`src/rtl/pc_sequencer_pkg.sv`:
```
// Shared definitions for the next-PC sequencer: FSM state encoding and the
// RUN-mode target select codes.
package pc_seq_pkg;

    localparam logic [1:0] ST_IDLE = 2'd0;
    localparam logic [1:0] ST_RUN  = 2'd1;
    localparam logic [1:0] ST_HALT = 2'd2;

    typedef enum logic [1:0] {
        IDLE = ST_IDLE,
        RUN  = ST_RUN,
        HALT = ST_HALT
    } state_e;

    typedef enum logic [2:0] {
        SEL_RESET = 3'd0,
        SEL_HOLD  = 3'd1,
        SEL_RET   = 3'd2,
        SEL_CALL  = 3'd3,
        SEL_JMP   = 3'd4,
        SEL_BR    = 3'd5,
        SEL_STEP  = 3'd6
    } sel_e;

    // RUN-mode priority; a ret on empty or call on full stack falls back to a step.
    function automatic sel_e run_select(
        input logic halt_req,
        input logic stall,
        input logic ret,
        input logic call,
        input logic jmp,
        input logic br_taken,
        input logic stack_empty,
        input logic stack_full
    );
        sel_e sel;
        if (halt_req || stall)
            sel = SEL_HOLD;
        else if (ret)
            sel = stack_empty ? SEL_STEP : SEL_RET;
        else if (call)
            sel = stack_full ? SEL_STEP : SEL_CALL;
        else if (jmp)
            sel = SEL_JMP;
        else if (br_taken)
            sel = SEL_BR;
        else
            sel = SEL_STEP;
        return sel;
    endfunction

endpackage

```
`src/rtl/pc_sequencer_if.sv`:
```
// Control/flag bundle between decoder, PC register and the next-PC sequencer.
interface pc_seq_if #(
    parameter int PC_W = 6
);
    logic            en;
    logic            stall;
    logic            br_taken;
    logic [PC_W-1:0] br_off;
    logic            jmp;
    logic            call;
    logic            ret;
    logic [PC_W-1:0] jmp_addr;
    logic            halt_req;
    logic [PC_W-1:0] pc_cur;
    logic [PC_W-1:0] target;
    logic            fetch_valid;
    logic            halted;
    logic            stack_ovf;
    logic            stack_unf;

    modport master (
        output en, stall, br_taken, br_off, jmp, call, ret, jmp_addr, halt_req, pc_cur,
        input  target, fetch_valid, halted, stack_ovf, stack_unf
    );

    modport slave (
        input  en, stall, br_taken, br_off, jmp, call, ret, jmp_addr, halt_req, pc_cur,
        output target, fetch_valid, halted, stack_ovf, stack_unf
    );
endinterface

```
`src/rtl/pc_sequencer_ret_stack.sv`:
```
// Return-address LIFO. Pop wins over push; push on full and pop on empty are ignored.
module ret_stack #(
    parameter int W     = 6,
    parameter int DEPTH = 4
) (
    input  logic         clk,
    input  logic         rst,
    input  logic         push,
    input  logic         pop,
    input  logic [W-1:0] din,
    output logic         full,
    output logic         empty,
    output logic [W-1:0] top
);
    localparam int AW = $clog2(DEPTH);

    logic [W-1:0] mem_q [DEPTH];
    logic [AW:0]  sp_q;
    logic [AW:0]  sp_d;
    logic [AW:0]  sp_m1;
    logic         do_push;
    logic         do_pop;

    assign sp_m1   = sp_q - 1'b1;
    assign full    = (sp_q == (AW+1)'(DEPTH));
    assign empty   = (sp_q == '0);
    assign top     = mem_q[sp_m1[AW-1:0]];
    assign do_pop  = pop && !empty;
    assign do_push = push && !pop && !full;

    always_comb begin
        sp_d = sp_q;
        if (do_pop)
            sp_d = sp_m1;
        else if (do_push)
            sp_d = sp_q + 1'b1;
    end

    always_ff @(posedge clk or negedge rst) begin
        if (!rst) begin
            sp_q <= '0;
            for (int i = 0; i < DEPTH; i++)
                mem_q[i] <= '0;
        end else begin
            sp_q <= sp_d;
            if (do_push)
                mem_q[sp_q[AW-1:0]] <= din;
        end
    end

endmodule

```
`src/rtl/pc_sequencer.sv`:
```
// Next-PC controller: drives the PC register target each cycle (step, branch, jump,
// call/return via ret_stack, stall, halt).
//   state | meaning
//   IDLE  | waiting for en, target = RESET_VEC
//   RUN   | normal sequencing by priority select
//   HALT  | target frozen at pc_cur until reset
module pc_sequencer
    import pc_seq_pkg::*;
#(
    parameter int              PC_W        = 6,
    parameter int              STACK_DEPTH = 4,
    parameter logic [PC_W-1:0] RESET_VEC   = '0
) (
    input logic     clk,
    input logic     rst,
    pc_seq_if.slave bus
);
    state_e          state_q;
    state_e          state_d;
    logic            fetch_valid_q;
    logic            halted_q;
    logic            ovf_q;
    logic            unf_q;

    sel_e            sel;
    logic [PC_W-1:0] pc_inc;
    logic [PC_W-1:0] pc_br;
    logic [PC_W-1:0] target;
    logic            push;
    logic            pop;
    logic            st_full;
    logic            st_empty;
    logic [PC_W-1:0] st_top;
    logic            ovf_set;
    logic            unf_set;
    logic            run_active;

    assign pc_inc = bus.pc_cur + PC_W'(1);
    assign pc_br  = bus.pc_cur + bus.br_off;

    ret_stack #(
        .W     (PC_W),
        .DEPTH (STACK_DEPTH)
    ) u_ret_stack (
        .clk   (clk),
        .rst   (rst),
        .push  (push),
        .pop   (pop),
        .din   (pc_inc),
        .full  (st_full),
        .empty (st_empty),
        .top   (st_top)
    );

    always_comb begin
        sel = SEL_RESET;
        case (state_q)
            IDLE:    sel = SEL_RESET;
            RUN:     sel = run_select(bus.halt_req, bus.stall, bus.ret, bus.call,
                                      bus.jmp, bus.br_taken, st_empty, st_full);
            HALT:    sel = SEL_HOLD;
            default: sel = SEL_RESET;
        endcase
    end

    assign run_active = (state_q == RUN) && !bus.halt_req && !bus.stall;
    assign push       = (sel == SEL_CALL);
    assign pop        = (sel == SEL_RET);
    assign unf_set    = run_active && bus.ret && st_empty;
    assign ovf_set    = run_active && !bus.ret && bus.call && st_full;

    always_comb begin
        target = RESET_VEC;
        case (sel)
            SEL_RESET: target = RESET_VEC;
            SEL_HOLD:  target = bus.pc_cur;
            SEL_RET:   target = st_top;
            SEL_CALL:  target = bus.jmp_addr;
            SEL_JMP:   target = bus.jmp_addr;
            SEL_BR:    target = pc_br;
            SEL_STEP:  target = pc_inc;
            default:   target = RESET_VEC;
        endcase
    end

    always_comb begin
        state_d = state_q;
        case (state_q)
            IDLE:    if (bus.en) state_d = RUN;
            RUN:     if (bus.halt_req) state_d = HALT;
            HALT:    state_d = HALT;
            default: state_d = IDLE;
        endcase
    end

    always_ff @(posedge clk or negedge rst) begin
        if (!rst) begin
            state_q       <= IDLE;
            fetch_valid_q <= 1'b0;
            halted_q      <= 1'b0;
            ovf_q         <= 1'b0;
            unf_q         <= 1'b0;
        end else begin
            state_q       <= state_d;
            fetch_valid_q <= (state_d == RUN) && !bus.stall;
            halted_q      <= (state_d == HALT);
            ovf_q         <= ovf_q | ovf_set;
            unf_q         <= unf_q | unf_set;
        end
    end

    assign bus.target      = target;
    assign bus.fetch_valid = fetch_valid_q;
    assign bus.halted      = halted_q;
    assign bus.stack_ovf   = ovf_q;
    assign bus.stack_unf   = unf_q;

endmodule

```
`src/flat_wrapper.sv`:
```
// flat-port wrapper written by rule: the top's interface ports become plain ports
module pc_sequencer_flat import pc_seq_pkg::*;
#(
    parameter int              PC_W        = 6,
    parameter int              STACK_DEPTH = 4,
    parameter logic [PC_W-1:0] RESET_VEC   = '0
)
  (clk, rst, bus_en, bus_stall, bus_br_taken, bus_br_off, bus_jmp, bus_call, bus_ret, bus_jmp_addr, bus_halt_req, bus_pc_cur, bus_target, bus_fetch_valid, bus_halted, bus_stack_ovf, bus_stack_unf);
  pc_seq_if #(.PC_W(PC_W)) bus_i ();
  input logic clk;
  input logic rst;
  input wire logic [$bits(bus_i.en)-1:0] bus_en;
  input wire logic [$bits(bus_i.stall)-1:0] bus_stall;
  input wire logic [$bits(bus_i.br_taken)-1:0] bus_br_taken;
  input wire logic [$bits(bus_i.br_off)-1:0] bus_br_off;
  input wire logic [$bits(bus_i.jmp)-1:0] bus_jmp;
  input wire logic [$bits(bus_i.call)-1:0] bus_call;
  input wire logic [$bits(bus_i.ret)-1:0] bus_ret;
  input wire logic [$bits(bus_i.jmp_addr)-1:0] bus_jmp_addr;
  input wire logic [$bits(bus_i.halt_req)-1:0] bus_halt_req;
  input wire logic [$bits(bus_i.pc_cur)-1:0] bus_pc_cur;
  output wire logic [$bits(bus_i.target)-1:0] bus_target;
  output wire logic [$bits(bus_i.fetch_valid)-1:0] bus_fetch_valid;
  output wire logic [$bits(bus_i.halted)-1:0] bus_halted;
  output wire logic [$bits(bus_i.stack_ovf)-1:0] bus_stack_ovf;
  output wire logic [$bits(bus_i.stack_unf)-1:0] bus_stack_unf;
  assign bus_i.en = bus_en;
  assign bus_i.stall = bus_stall;
  assign bus_i.br_taken = bus_br_taken;
  assign bus_i.br_off = bus_br_off;
  assign bus_i.jmp = bus_jmp;
  assign bus_i.call = bus_call;
  assign bus_i.ret = bus_ret;
  assign bus_i.jmp_addr = bus_jmp_addr;
  assign bus_i.halt_req = bus_halt_req;
  assign bus_i.pc_cur = bus_pc_cur;
  assign bus_target = bus_i.target;
  assign bus_fetch_valid = bus_i.fetch_valid;
  assign bus_halted = bus_i.halted;
  assign bus_stack_ovf = bus_i.stack_ovf;
  assign bus_stack_unf = bus_i.stack_unf;
  pc_sequencer #(.PC_W(PC_W), .STACK_DEPTH(STACK_DEPTH), .RESET_VEC(RESET_VEC)) u_core (.clk(clk), .rst(rst), .bus(bus_i));
endmodule
```
`config.mk`:
```
export PLATFORM = asap7
export DESIGN_NAME = pc_sequencer_flat
export DESIGN_NICKNAME = d
export VERILOG_FILES = /design/src/rtl/pc_sequencer_pkg.sv /design/src/rtl/pc_sequencer_if.sv /design/src/rtl/pc_sequencer_ret_stack.sv /design/src/rtl/pc_sequencer.sv /design/src/flat_wrapper.sv
export SDC_FILE = /design/constraint.sdc
export NUM_CORES = 1
export LEC_CHECK = 0
export BUFFER_PORTS_ARGS = -buffer_cell BUFx2_ASAP7_75t_R
export CORE_MARGIN = 1
export CORE_UTILIZATION = 34
export CORNER = WC
export DETAILED_ROUTE_END_ITERATION = 8
export SYNTH_ARGS = -nofsm -noshare
export SYNTH_HDL_FRONTEND = slang
export SYNTH_SLANG_ARGS = --single-unit
```
`constraint.sdc`:
```
# times in ps, capacitances in fF
create_clock -name clk -period 730 [get_ports clk]
set_clock_uncertainty 20 [all_clocks]
set_input_delay 36.5 -clock clk [delete_from_list [all_inputs] [get_ports clk]]
set_output_delay 36.5 -clock clk [all_outputs]
set_load 2 [all_outputs]
```
==> impl_results.rst, run 1 <==
.. list-table::
   :header-rows: 1

   * - Metric
     - Value
   * - Total length of routed M3 wires
     - 361 um
   * - Post-synthesis async set-or-reset flop share
     - 100%
   * - Number of standard cells after synthesis
     - 256
   * - Leakage power figure
     - 401 nW
   * - Post-Route Hold Slack
     - 7.13 ps
   * - Die boundary width
     - 12.0 um
   * - TritonCTS clock tree
     - built
   * - Type of the setup path with the least slack
     - flop to primary output
   * - Wirelength per Cell
     - 1.84 um
   * - Post-cts hold buffer count
     - 12
   * - Worst Tran Pin Value
     - 213 ps
   * - Highest clock rate
     - 1540 MHz
   * - Routed Antenna Nets
     - 0
   * - Number of clock sinks seen by CTS
     - 32
   * - Number of global-route vias before repair
     - 2,446
   * - Worst IR Drop VDD
     - 1.43 mV
   * - Min Tclk post-route
     - 651 ps
   * - Number of endpoints failing setup at the final stage
     - 0
   * - Height of the die
     - 12.0 um
   * - Top flip-flop cell by instance count after synthesis
     - DFFASRHQNx1_ASAP7_75t_R
   * - Placer's final routability congestion estimate
     - 0.562
   * - Buffers plus inverters on the worst setup path
     - 2
   * - Synthesized flop and latch total
     - 32
   * - Layout cell share with drive strength beyond 1
     - 42.3%
   * - Remaining Overflow, GRT
     - 0
   * - Min-delay worst type
     - input pin to asynchronous set/reset pin
   * - Vias per std cell
     - 6.39
   * - Synth top area share
     - 35.5%
   * - Share of the yosys chip area belonging to registers
     - 35.5%
   * - Floorplan die area
     - 144 sq um
   * - Relative slew slack
     - 33.4%
   * - Max Fanout on Critical Path
     - 26
   * - RSZ-0062 raised after global routing
     - false
   * - Synth area leader
     - DFFASRHQNx1_ASAP7_75t_R
   * - Fill cells
     - 500
   * - Cell types with the highest counts after synthesis
     - 35 x INVx1_ASAP7_75t_R, 34 x NAND2x1_ASAP7_75t_R, 32 x DFFASRHQNx1_ASAP7_75t_R, 23 x OA21x2_ASAP7_75t_R, 17 x AND2x2_ASAP7_75t_R
   * - Final total negative setup slack
     - 0 ps
   * - Post-cts gate resize count
     - 0
   * - Area growth, synth to finish
     - 21.2%
   * - Final #Nets
     - 364
   * - Pin count of the biggest net entering global routing
     - 27
   * - Post-CTS setup-driven buffer insertion count
     - 0
   * - Series of cell instances along the critical path
     - BUFx2 > NAND2x1 > OA211x2 > OR3x1 > AO33x2 > AO221x1 > BUFx2
   * - Core footprint
     - 97.1 sq um
   * - M4 routed WL
     - 57 um
   * - Post-detail-place hpwl
     - 560 um
   * - # H-tree levels
     - 2
   * - Result of the run
     - finished, final reports clean
   * - Library cell appearing most often on the critical path
     - BUFx2_ASAP7_75t_R
   * - Worst flop-to-flop path startpoint
     - u_core.u_ret_stack.sp_q[0]
   * - Iteration-0 DRC Markers
     - 68
   * - Synthesis Warnings
     - 1
   * - Max cap viols
     - 0
   * - Longest Clk Path Bufs
     - 2
   * - Category of cells accounting for the largest share of critical-path delay
     - compound AO/OA/AOI/OAI gates
   * - Rows
     - 36
   * - Synthesized area
     - 34.1 sq um
   * - Final clock period utilization by the worst path
     - 89.2%
   * - Sum of internal, switching and leakage power
     - 210 uW
   * - Post-Synthesis Mean Instance Area
     - 0.133 sq um
   * - Power per unit of standard cell area
     - 5070 mW/mm^2
   * - Wire length of the first global-routing pass
     - 1.23 mm
   * - Number of top-level pins
     - 37
   * - Endpoint class of the critical path
     - primary output
   * - Drt pass-1 iters
     - 4
   * - Effective utilization at floorplan
     - 35.2%
   * - Post-route core utilization
     - 42.6%
   * - Worst path max stage delay
     - 126 ps
   * - Cell at the slowest stage of the critical path
     - DFFASRHQNx1_ASAP7_75t_R
   * - Required time at the endpoint of the critical path
     - 674 ps
   * - Dominant cell by count in the synthesized netlist
     - INVx1_ASAP7_75t_R
   * - Antenna diode count
     - 0
   * - Vias
     - 2,609
   * - Beginning of the critical path
     - u_core.u_ret_stack.sp_q[1]
   * - Leading cell types by total area after synthesis
     - DFFASRHQNx1_ASAP7_75t_R 36%, NAND2x1_ASAP7_75t_R 8.7%, OA21x2_ASAP7_75t_R 6.9%
   * - Kind of start point of the critical path
     - flop
   * - Total count of max-transition violations in the final report
     - 0
   * - Top Metal Used
     - M5
   * - Root buffer cell
     - BUFx2_ASAP7_75t_R
   * - Wire length on M2
     - 307 um
   * - Skew-Pair Late Insertion Delay
     - 78 ps
   * - DRT Wirelength
     - 749 um
   * - GRT Overall Usage
     - 6.47%
   * - DRC errors left
     - 0
   * - Post-CTS clock slew at the launch and capture registers of the worst setup and hold paths
     - 54 ps
   * - Number of buffers inserted during clock tree synthesis
     - 5
   * - Number of input and output port buffers inserted
     - 36
   * - Synth unique cells
     - 34
   * - Arrival time at the worst endpoint
     - 595 ps
   * - Hold Vio Cnt, Final
     - 0
final cells by class:
class                      instances  area, sq um  area share (%)
inverter                          36         1.60            3.88
tie                               32         1.40            3.38
clock buffer                       7        0.773            1.87
clock inverter                     1        0.102           0.247
multi-input combinational        178         19.6            47.4
timing repair buffer              50         3.65            8.81
tap                               72         2.10            5.08
sequential                        32         12.1            29.3
layout by cell type (no fill, tap or decap), drive strengths merged, types with 8 or more instances in the layout:
cell type  netlist  final
BUF              9     57
INV             36     37
NAND2           35     35
DFFASRHQN       32     32
TIEHI            1     32
OA21            23     23
AND2            17     17
OA211           14     14
AO21            13     13
XNOR2           13     13
AOI21            9      9
AND3             8      8
power by group:
group / internal (mW) / switching (mW) / leakage [nW] / total [mW]
Clock: 0.0152 / 0.0157 / 15.0 / 0.0310
Sequential: 0.0565 / 0.0115 / 75.0 / 0.0682
Combinational: 0.0572 / 0.0530 / 311 / 0.110
Total: 0.129 / 0.0803 / 401 / 0.210
registers in the layout (all words and copies together) (netlist names):
register                  cells
u_core.u_ret_stack.mem_q     24
u_core.bus.halted             1
u_core.state_q                1
u_core.bus.stack_ovf          1
u_core.bus.fetch_valid        1
u_core.bus.stack_unf          1
u_core.u_ret_stack.sp_q       3
metal layers:
metal / vias to the layer above / global-route usage (%)
M6: 0 / 0
M4: 27 / 1.71
M1: 989 / -
M7: - / 0
M2: 1443 / 15.2
M5: 0 / 1.66
M3: 150 / 12.9
cells by family after synthesis:
family | after synthesis | synth area share, %
simple gates | 81 | 21.8
compound gates | 76 | 25.8
buf+inv | 45 | 6.88
flops | 32 | 35.5
xor+xnor | 16 | 7.56
fa+ha+maj | 5 | 2.35
other cells | 1 | 0.128
tightest hold or removal path, stage by stage:
cell and delay, ps:
BUFx2_ASAP7_75t_R 19, BUFx2_ASAP7_75t_R 23, BUFx2_ASAP7_75t_R 23, BUFx2_ASAP7_75t_R 58
worst paths after layout:
check,endpoint,slack (ps),cells past startpoint
setup / recovery,bus_target[5],79,7
hold / removal,u_core.u_ret_stack.mem_q[18],7,4
setup reg to reg,u_core.u_ret_stack.mem_q[6],188,6
hold reg to reg,u_core.u_ret_stack.mem_q[9],60,1
max in group asynchronous,u_core.u_ret_stack.mem_q[7],545,5
min in group clk,u_core.state_q[0],12,4
per-stage QoR:
stage                     setup slack, ps  cells  cell area (sq um)
after floorplan                       188    287               35.5
after global placement                152    388               39.6
after detailed placement              147    388               39.6
after CTS                            82.2    408               41.4
after global routing                 57.4    408               41.4
final                                78.7    408               41.4
Note: power is estimated with default switching activity, not from simulation.
==> run 2, diff against run 1 <==
--- a/config.mk
+++ b/config.mk
@@ -7,9 +7,10 @@
 export LEC_CHECK = 0
 export BUFFER_PORTS_ARGS = -buffer_cell BUFx2_ASAP7_75t_R
 export CORE_MARGIN = 1
-export CORE_UTILIZATION = 34
+export CORE_UTILIZATION = 55
 export CORNER = WC
 export DETAILED_ROUTE_END_ITERATION = 8
+export PLACE_DENSITY = 0.78
 export SYNTH_ARGS = -nofsm -noshare
 export SYNTH_HDL_FRONTEND = slang
 export SYNTH_SLANG_ARGS = --single-unit
==> run 2 against run 1 <==
Compared with the run above:
- combinational power about the same
- clock-buffer cell count down 1
- cell count is 4.7% lower
- hold slack better by 6.7 ps
- utilization rose by 26 points
- sequential power up 2%
- non-clock buffer count fell by 3
- clock power decreased by 15%
- setup slack worse by 27 ps
- largest cell class unchanged
- highest routed layer unchanged
==> impl_results.rst, run 2 (synthesized netlist as in run 1, its figures left out) <==
.. list-table::
   :header-rows: 1

   * - Metric
     - Value
   * - Result of the run
     - finished, final reports clean
   * - Max Fanout on Critical Path
     - 17
   * - Part of the total power dissipated in combinational logic
     - 53.2%
   * - Relative slew slack
     - 31.8%
   * - Global Route M4 Usage
     - 2.48%
   * - Worst Tran Pin Value
     - 218 ps
   * - Min-delay worst type
     - input pin to flop
   * - Longest Clk Path Bufs
     - 2
   * - Destination of the critical timing path
     - bus_target[5]
   * - Number of clock sinks seen by CTS
     - 32
   * - Highest clock rate
     - 1470 MHz
   * - Clock network fraction of design power
     - 12.9%
   * - Power per unit of standard cell area
     - 5060 mW/mm^2
   * - Layout cell share with drive strength beyond 1
     - 41.7%
   * - Worst IR Drop VDD
     - 1.46 mV
   * - Kind of start point of the critical path
     - flop
   * - Routed Antenna Nets
     - 0
   * - Number of buffers inserted during clock tree synthesis
     - 5
   * - Post-CTS setup-driven buffer insertion count
     - 0
   * - Cell at the slowest stage of the critical path
     - DFFASRHQNx1_ASAP7_75t_R
   * - Vias per std cell
     - 6.79
   * - Vias
     - 2,643
   * - Final #Nets
     - 361
   * - RSZ-0062 raised after global routing
     - false
   * - Fill cells
     - 343
   * - Grt M2 use
     - 20.3%
   * - Critical register-to-register path endpoint
     - u_core.u_ret_stack.mem_q[6]
   * - Area growth, synth to finish
     - 18.8%
   * - Core footprint
     - 59.2 sq um
   * - Placer's final routability congestion estimate
     - 0.579
   * - Worst reg-to-reg path cell count
     - 6
   * - DRC errors left
     - 0
   * - Effective utilization at floorplan
     - 57.7%
   * - Post-detail-place hpwl
     - 534 um
   * - Wire length of the first global-routing pass
     - 1.17 mm
   * - Required time at the endpoint of the critical path
     - 674 ps
   * - Antenna diode count
     - 0
   * - Leakage power figure
     - 395 nW
   * - Register with the highest flop count
     - u_core.u_ret_stack.mem_q
   * - Most used cells in the layout excluding fill and tap cells
     - 52 x BUFx2_ASAP7_75t_R, 35 x INVx1_ASAP7_75t_R, 34 x NAND2x1_ASAP7_75t_R, 32 x DFFASRHQNx1_ASAP7_75t_R, 32 x TIEHIx1_ASAP7_75t_R
   * - Worst setup slack for register-to-register paths
     - 151 ps
   * - Switching component of the power
     - 80.2 uW
   * - Iteration-0 DRC Markers
     - 103
   * - Max cap viols
     - 0
   * - TritonCTS clock tree
     - built
   * - Number of top-level pins
     - 37
   * - Worst path max stage delay
     - 186 ps
   * - Fin worst setup slack
     - 51.4 ps
   * - Pin count of the biggest net entering global routing
     - 33
   * - Largest registers
     - u_core.u_ret_stack.mem_q: 24 flops, u_core.u_ret_stack.sp_q: 3 flops
   * - Remaining Overflow, GRT
     - 0
   * - Final total negative setup slack
     - 0 ps
   * - Flip-flop count of the largest register after layout
     - 24
   * - Height of the die
     - 9.88 um
   * - Endpoint class of the critical path
     - primary output
   * - Floorplan die area
     - 97.6 sq um
   * - Wirelength per Cell
     - 1.84 um
   * - # H-tree levels
     - 2
   * - Post-cts gate resize count
     - 0
   * - Final clock period utilization by the worst path
     - 93.0%
   * - Number of endpoints failing setup at the final stage
     - 0
   * - Sequential cell area
     - 12.1 sq um
   * - Post-cts hold buffer count
     - 10
   * - Number of input and output port buffers inserted
     - 36
   * - Root buffer cell
     - BUFx2_ASAP7_75t_R
   * - Fraction of power consumed by sequential logic
     - 33.9%
   * - Number of global-route vias before repair
     - 2,497
   * - DRT Wirelength
     - 717 um
   * - GRT Overall Usage
     - 9.32%
   * - Layer with the highest usage
     - M2
   * - Rows
     - 28
   * - Arrival time at the worst endpoint
     - 622 ps
   * - Cell Int Power
     - 124 uW
   * - Total count of max-transition violations in the final report
     - 0
   * - Worst flop-to-flop path startpoint
     - u_core.u_ret_stack.sp_q[0]
   * - Type of the setup path with the least slack
     - flop to primary output
   * - Series of cell instances along the critical path
     - AO32x1 > NAND2x1 > OR4x1 > NAND2x1 > AO221x1 > BUFx2
   * - M3 usage
     - 19.3%
   * - Post-CTS clock slew at the launch and capture registers of the worst setup and hold paths
     - 54 ps
   * - Min Tclk post-route
     - 679 ps
   * - Hold Vio Cnt, Final
     - 0
   * - Skew-Pair Late Insertion Delay
     - 78 ps
   * - Library cell appearing most often on the critical path
     - NAND2x1_ASAP7_75t_R
   * - Area used by multi-input combinational logic
     - 19.6 sq um
   * - Post-place setup slack
     - 146 ps
   * - Most common cell after layout, fill and taps aside
     - BUFx2_ASAP7_75t_R
   * - Die boundary width
     - 9.88 um
   * - Beginning of the critical path
     - u_core.u_ret_stack.sp_q[0]
   * - Drt pass-1 iters
     - 4
   * - Switching part of the total
     - 39.1%
## run 2: changes by cell type in the layout (fill, tap and decap cells not counted)
cell                previous run  this run
INVx5_ASAP7_75t_R              1         0
INVx4_ASAP7_75t_R              0         1
BUFx2_ASAP7_75t_R             55        52
BUFx10_ASAP7_75t_R             2         1
INVx3_ASAP7_75t_R              1         2
## run 2: area by class of cell
class                   count  area share [%]
repair buffers             47            8.45
clock inverters             2           0.396
well taps                  56            4.03
multi-input cells         178            48.4
tie cells                  32            3.45
flip-flops and latches     32            29.9
inverters                  36            3.96
clock buffers               6            1.40
## run 2: power groups by stage
stage | logic [mW] | clock network, mW | registers [mW]
detailed placement | 0.107 | 0 | 0.0706
floorplan | 0.0923 | 0 | 0.0670
global route | 0.114 | 0.0279 | 0.0707
CTS | 0.109 | 0.0267 | 0.0694
global placement | 0.106 | 0 | 0.0702
finish | 0.109 | 0.0265 | 0.0694
## run 2: worst max-delay path: cells and delay by family (launching register included)
kind / cells / cell delay [ps]
flip-flops: 1 / 186
buffers and inverters: 1 / 33
AO/OA/AOI/OAI: 2 / 142
AND/OR/NAND/NOR: 3 / 177
## run 2: worst min path at each step
stage                        startpoint                           end  slack [ps]  cells past startpoint
final                            bus_en             u_core.state_q[0]          14                      4
after CTS                 bus_pc_cur[0]  u_core.u_ret_stack.mem_q[12]          13                      4
after detailed placement      bus_stall        u_core.bus.fetch_valid          55                      3
after global placement        bus_stall        u_core.bus.fetch_valid          55                      3
after floorplan                     rst        u_core.bus.fetch_valid         -12                      0
after global routing             bus_en             u_core.state_q[0]          11                      4
## run 2: layer usage
metal  vias up  part of all wire (%)  wire, um
M1         984                     -         -
M2        1440                    34       246
M3         182                    50       360
M4          37                    10        75
M5           0                   4.7        34
M6           0                     0         0
M7           -                     0         0
## run 2: metrics by stage
step / util [%] / power (mW) / hold slack [ps] / cells / cell area (sq um)
after floorplan: - / 0.159 / -11.7 / 287 / 35.5
after global placement: 66.0 / 0.177 / 54.8 / 371 / 39.1
after detailed placement: 66.0 / 0.178 / 55.4 / 371 / 39.1
after CTS: 68.5 / 0.205 / 12.6 / 389 / 40.5
after global routing: 68.5 / 0.213 / 10.6 / 389 / 40.5
final: 68.5 / 0.205 / 13.8 / 389 / 40.5
==> run 3, diff against run 2 <==
--- a/config.mk
+++ b/config.mk
@@ -6,6 +6,7 @@
 export NUM_CORES = 1
 export LEC_CHECK = 0
 export BUFFER_PORTS_ARGS = -buffer_cell BUFx2_ASAP7_75t_R
+export CORE_ASPECT_RATIO = 0.5
 export CORE_MARGIN = 1
 export CORE_UTILIZATION = 55
 export CORNER = WC
==> run 3 against run 2 <==
Compared with the run above:
- the run now ends with hold timing unresolved
- sequential share of layout area grew 0.35 points
- non-clock buffer count shrank 1
- fmax grew 4.9%
- utilization shrank 1.4 points
- cell count shrank 4.6%
- sequential power shrank 2%
- global-route usage shrank 0.76 points
- final area shrank 1.2%
- via count shrank 1.7%
- combinational power is essentially flat
- clock power grew 8.3%
- die area grew 2.0%
- largest power group unchanged
- highest routed layer unchanged
==> impl_results.rst, run 3 (synthesized netlist as in run 1, its figures left out) <==
.. list-table::
   :header-rows: 1

   * - Metric
     - Value
   * - Result of the run
     - finished with violations
   * - Failing checks
     - hold timing
   * - Most common cell after layout, fill and taps aside
     - BUFx2_ASAP7_75t_R
   * - Number of endpoints failing setup at the final stage
     - 0
   * - TritonCTS clock tree
     - built
   * - Clock network fraction of design power
     - 13.9%
   * - Number of input and output port buffers inserted
     - 36
   * - Type of the setup path with the least slack
     - flop to primary output
   * - Wirelength per Cell
     - 1.86 um
   * - Relative slew slack
     - 31.1%
   * - Skew-Pair Late Insertion Delay
     - 79 ps
   * - Longest Clk Path Bufs
     - 2
   * - Wire length on M2
     - 256 um
   * - Hold Vio Cnt, Final
     - 11
   * - Worst flop-to-flop path startpoint
     - u_core.u_ret_stack.sp_q[0]
   * - Placer's final routability congestion estimate
     - 0.582
   * - Register with the highest flop count
     - u_core.u_ret_stack.mem_q
   * - DRT Wirelength
     - 691 um
   * - Final #Nets
     - 360
   * - Worst reg-to-reg path cell count
     - 6
   * - Destination of the critical timing path
     - bus_target[5]
   * - Core footprint
     - 59.8 sq um
   * - Number of buffers inserted during clock tree synthesis
     - 5
   * - Worst setup slack for register-to-register paths
     - 203 ps
   * - Sum of internal, switching and leakage power
     - 207 uW
   * - Highest clock rate
     - 1550 MHz
   * - Part of the total power dissipated in combinational logic
     - 53.2%
   * - Root buffer cell
     - BUFx4_ASAP7_75t_R
   * - Final clock period utilization by the worst path
     - 88.6%
   * - Kind of start point of the critical path
     - flop
   * - Final total negative setup slack
     - 0 ps
   * - Post-route cell area
     - 40.1 sq um
   * - Worst Tran Pin Value
     - 220 ps
   * - Layout cell share with drive strength beyond 1
     - 41.4%
   * - Iteration-0 DRC Markers
     - 71
   * - Post-detail-place hpwl
     - 535 um
   * - Drt pass-1 iters
     - 4
   * - Height of the die
     - 7.57 um
   * - Effective utilization at floorplan
     - 57.1%
   * - Power per unit of standard cell area
     - 5170 mW/mm^2
   * - Max cap viols
     - 0
   * - Fraction of power consumed by sequential logic
     - 32.9%
   * - Switching component of the power
     - 78.4 uW
   * - Number of global-route vias before repair
     - 2,443
   * - Cell area after placement
     - 38.7 sq um
   * - Post-CTS setup-driven buffer insertion count
     - 0
   * - Min-delay worst type
     - input pin to asynchronous set/reset pin
   * - Post-Route Hold Slack
     - -4.85 ps
   * - M4 routed WL
     - 75 um
   * - Leakage power figure
     - 396 nW
   * - Area growth, synth to finish
     - 17.4%
   * - Post-route core utilization
     - 67.0%
   * - # H-tree levels
     - 2
   * - Cell Int Power
     - 128 uW
   * - Remaining Overflow, GRT
     - 0
   * - Vias per std cell
     - 7.00
   * - Rows
     - 20
   * - Min Tclk post-route
     - 647 ps
   * - Max Fanout on Critical Path
     - 27
   * - Antenna diode count
     - 0
   * - Pin count of the biggest net entering global routing
     - 33
   * - Post-CTS clock slew at the launch and capture registers of the worst setup and hold paths
     - 32 ps
   * - GRT Overall Usage
     - 8.57%
   * - Number of clock sinks seen by CTS
     - 32
   * - DRC errors left
     - 0
   * - RSZ-0062 raised after global routing
     - false
   * - Vias
     - 2,597
   * - Die boundary width
     - 13.1 um
   * - Fill cells
     - 326
   * - Number of top-level pins
     - 37
   * - Arrival time at the worst endpoint
     - 590 ps
   * - Most used cells in the layout excluding fill and tap cells
     - 46 x BUFx2_ASAP7_75t_R, 35 x INVx1_ASAP7_75t_R, 34 x NAND2x1_ASAP7_75t_R, 32 x DFFASRHQNx1_ASAP7_75t_R, 32 x TIEHIx1_ASAP7_75t_R
   * - Endpoint class of the critical path
     - primary output
   * - Floorplan die area
     - 99.5 sq um
   * - Switching part of the total
     - 37.9%
   * - Flip-flop count of the largest register after layout
     - 24
   * - Beginning of the critical path
     - u_core.u_ret_stack.sp_q[1]
   * - Required time at the endpoint of the critical path
     - 674 ps
   * - Worst IR Drop VDD
     - 2.62 mV
   * - Total length of routed M3 wires
     - 330 um
   * - Largest registers
     - u_core.u_ret_stack.mem_q: 24 flops, u_core.u_ret_stack.sp_q: 3 flops
   * - Wire length of the first global-routing pass
     - 1.12 mm
   * - Total count of max-transition violations in the final report
     - 0
   * - Critical register-to-register path endpoint
     - u_core.u_ret_stack.mem_q[6]
   * - Routed Antenna Nets
     - 0
## run 3: how the worst min path moves through the flow
stage	endpoint	slack, ps
floorplan	u_core.bus.fetch_valid	-12
global placement	u_core.bus.fetch_valid	55
detailed placement	u_core.bus.fetch_valid	55
CTS	u_core.u_ret_stack.mem_q[12]	2
global route	u_core.u_ret_stack.mem_q[12]	3
finish	u_core.u_ret_stack.mem_q[12]	-5
## run 3: area by class of cell
cell class	count	area, sq um	share of cell area, %
clock buffer	6	0.714	1.78
clock inverter	1	0.0875	0.218
inverter	36	1.60	4.00
multi-input combinational	178	19.6	48.9
sequential	32	12.1	30.3
tap	40	1.17	2.91
tie	32	1.40	3.49
timing repair buffer	46	3.35	8.37
## run 3: per-stage QoR
stage | instances | hold WS (ps) | worst slack (ps)
after global placement | 356 | 54.9 | 153
after CTS | 371 | 2.12 | 88.5
after floorplan | 287 | -11.7 | 188
after detailed placement | 356 | 55.0 | 142
final | 371 | -4.85 | 83.3
after global routing | 371 | 2.68 | 71.6
## run 3: what timing repair did
action,CTS,global route
endpoints found under the hold margin,37,0
resized for setup,0,0
hold buffers,8,0
## run 3: power by group through the flow
| stage | combinational [mW] | clock, mW | sequential, mW |
|---|---|---|---|
| finish | 0.110 | 0.0287 | 0.0682 |
| detailed placement | 0.109 | 0 | 0.0692 |
| global placement | 0.108 | 0 | 0.0688 |
| floorplan | 0.0923 | 0 | 0.0670 |
| global route | 0.115 | 0.0302 | 0.0691 |
| CTS | 0.110 | 0.0289 | 0.0682 |
## run 3: routing by layer
layer  vias to the layer above  global-route usage (%)  share of wire, %
M4                          37                    2.61                11
M5                           0                    2.22               4.1
M6                           0                       0                 0
M1                         980                       -                 -
M7                           -                       0                 0
M3                         179                    16.9                48
M2                        1401                    20.2                37
## run 3: critical path, stage by stage (launching register included)
cell and delay [ps]:
DFFASRHQNx1_ASAP7_75t_R 114, BUFx2_ASAP7_75t_R 110, NAND2x1_ASAP7_75t_R 26, OA211x2_ASAP7_75t_R 60, OR3x1_ASAP7_75t_R 50, AO33x2_ASAP7_75t_R 60
AO221x1_ASAP7_75t_R 47, BUFx2_ASAP7_75t_R 35
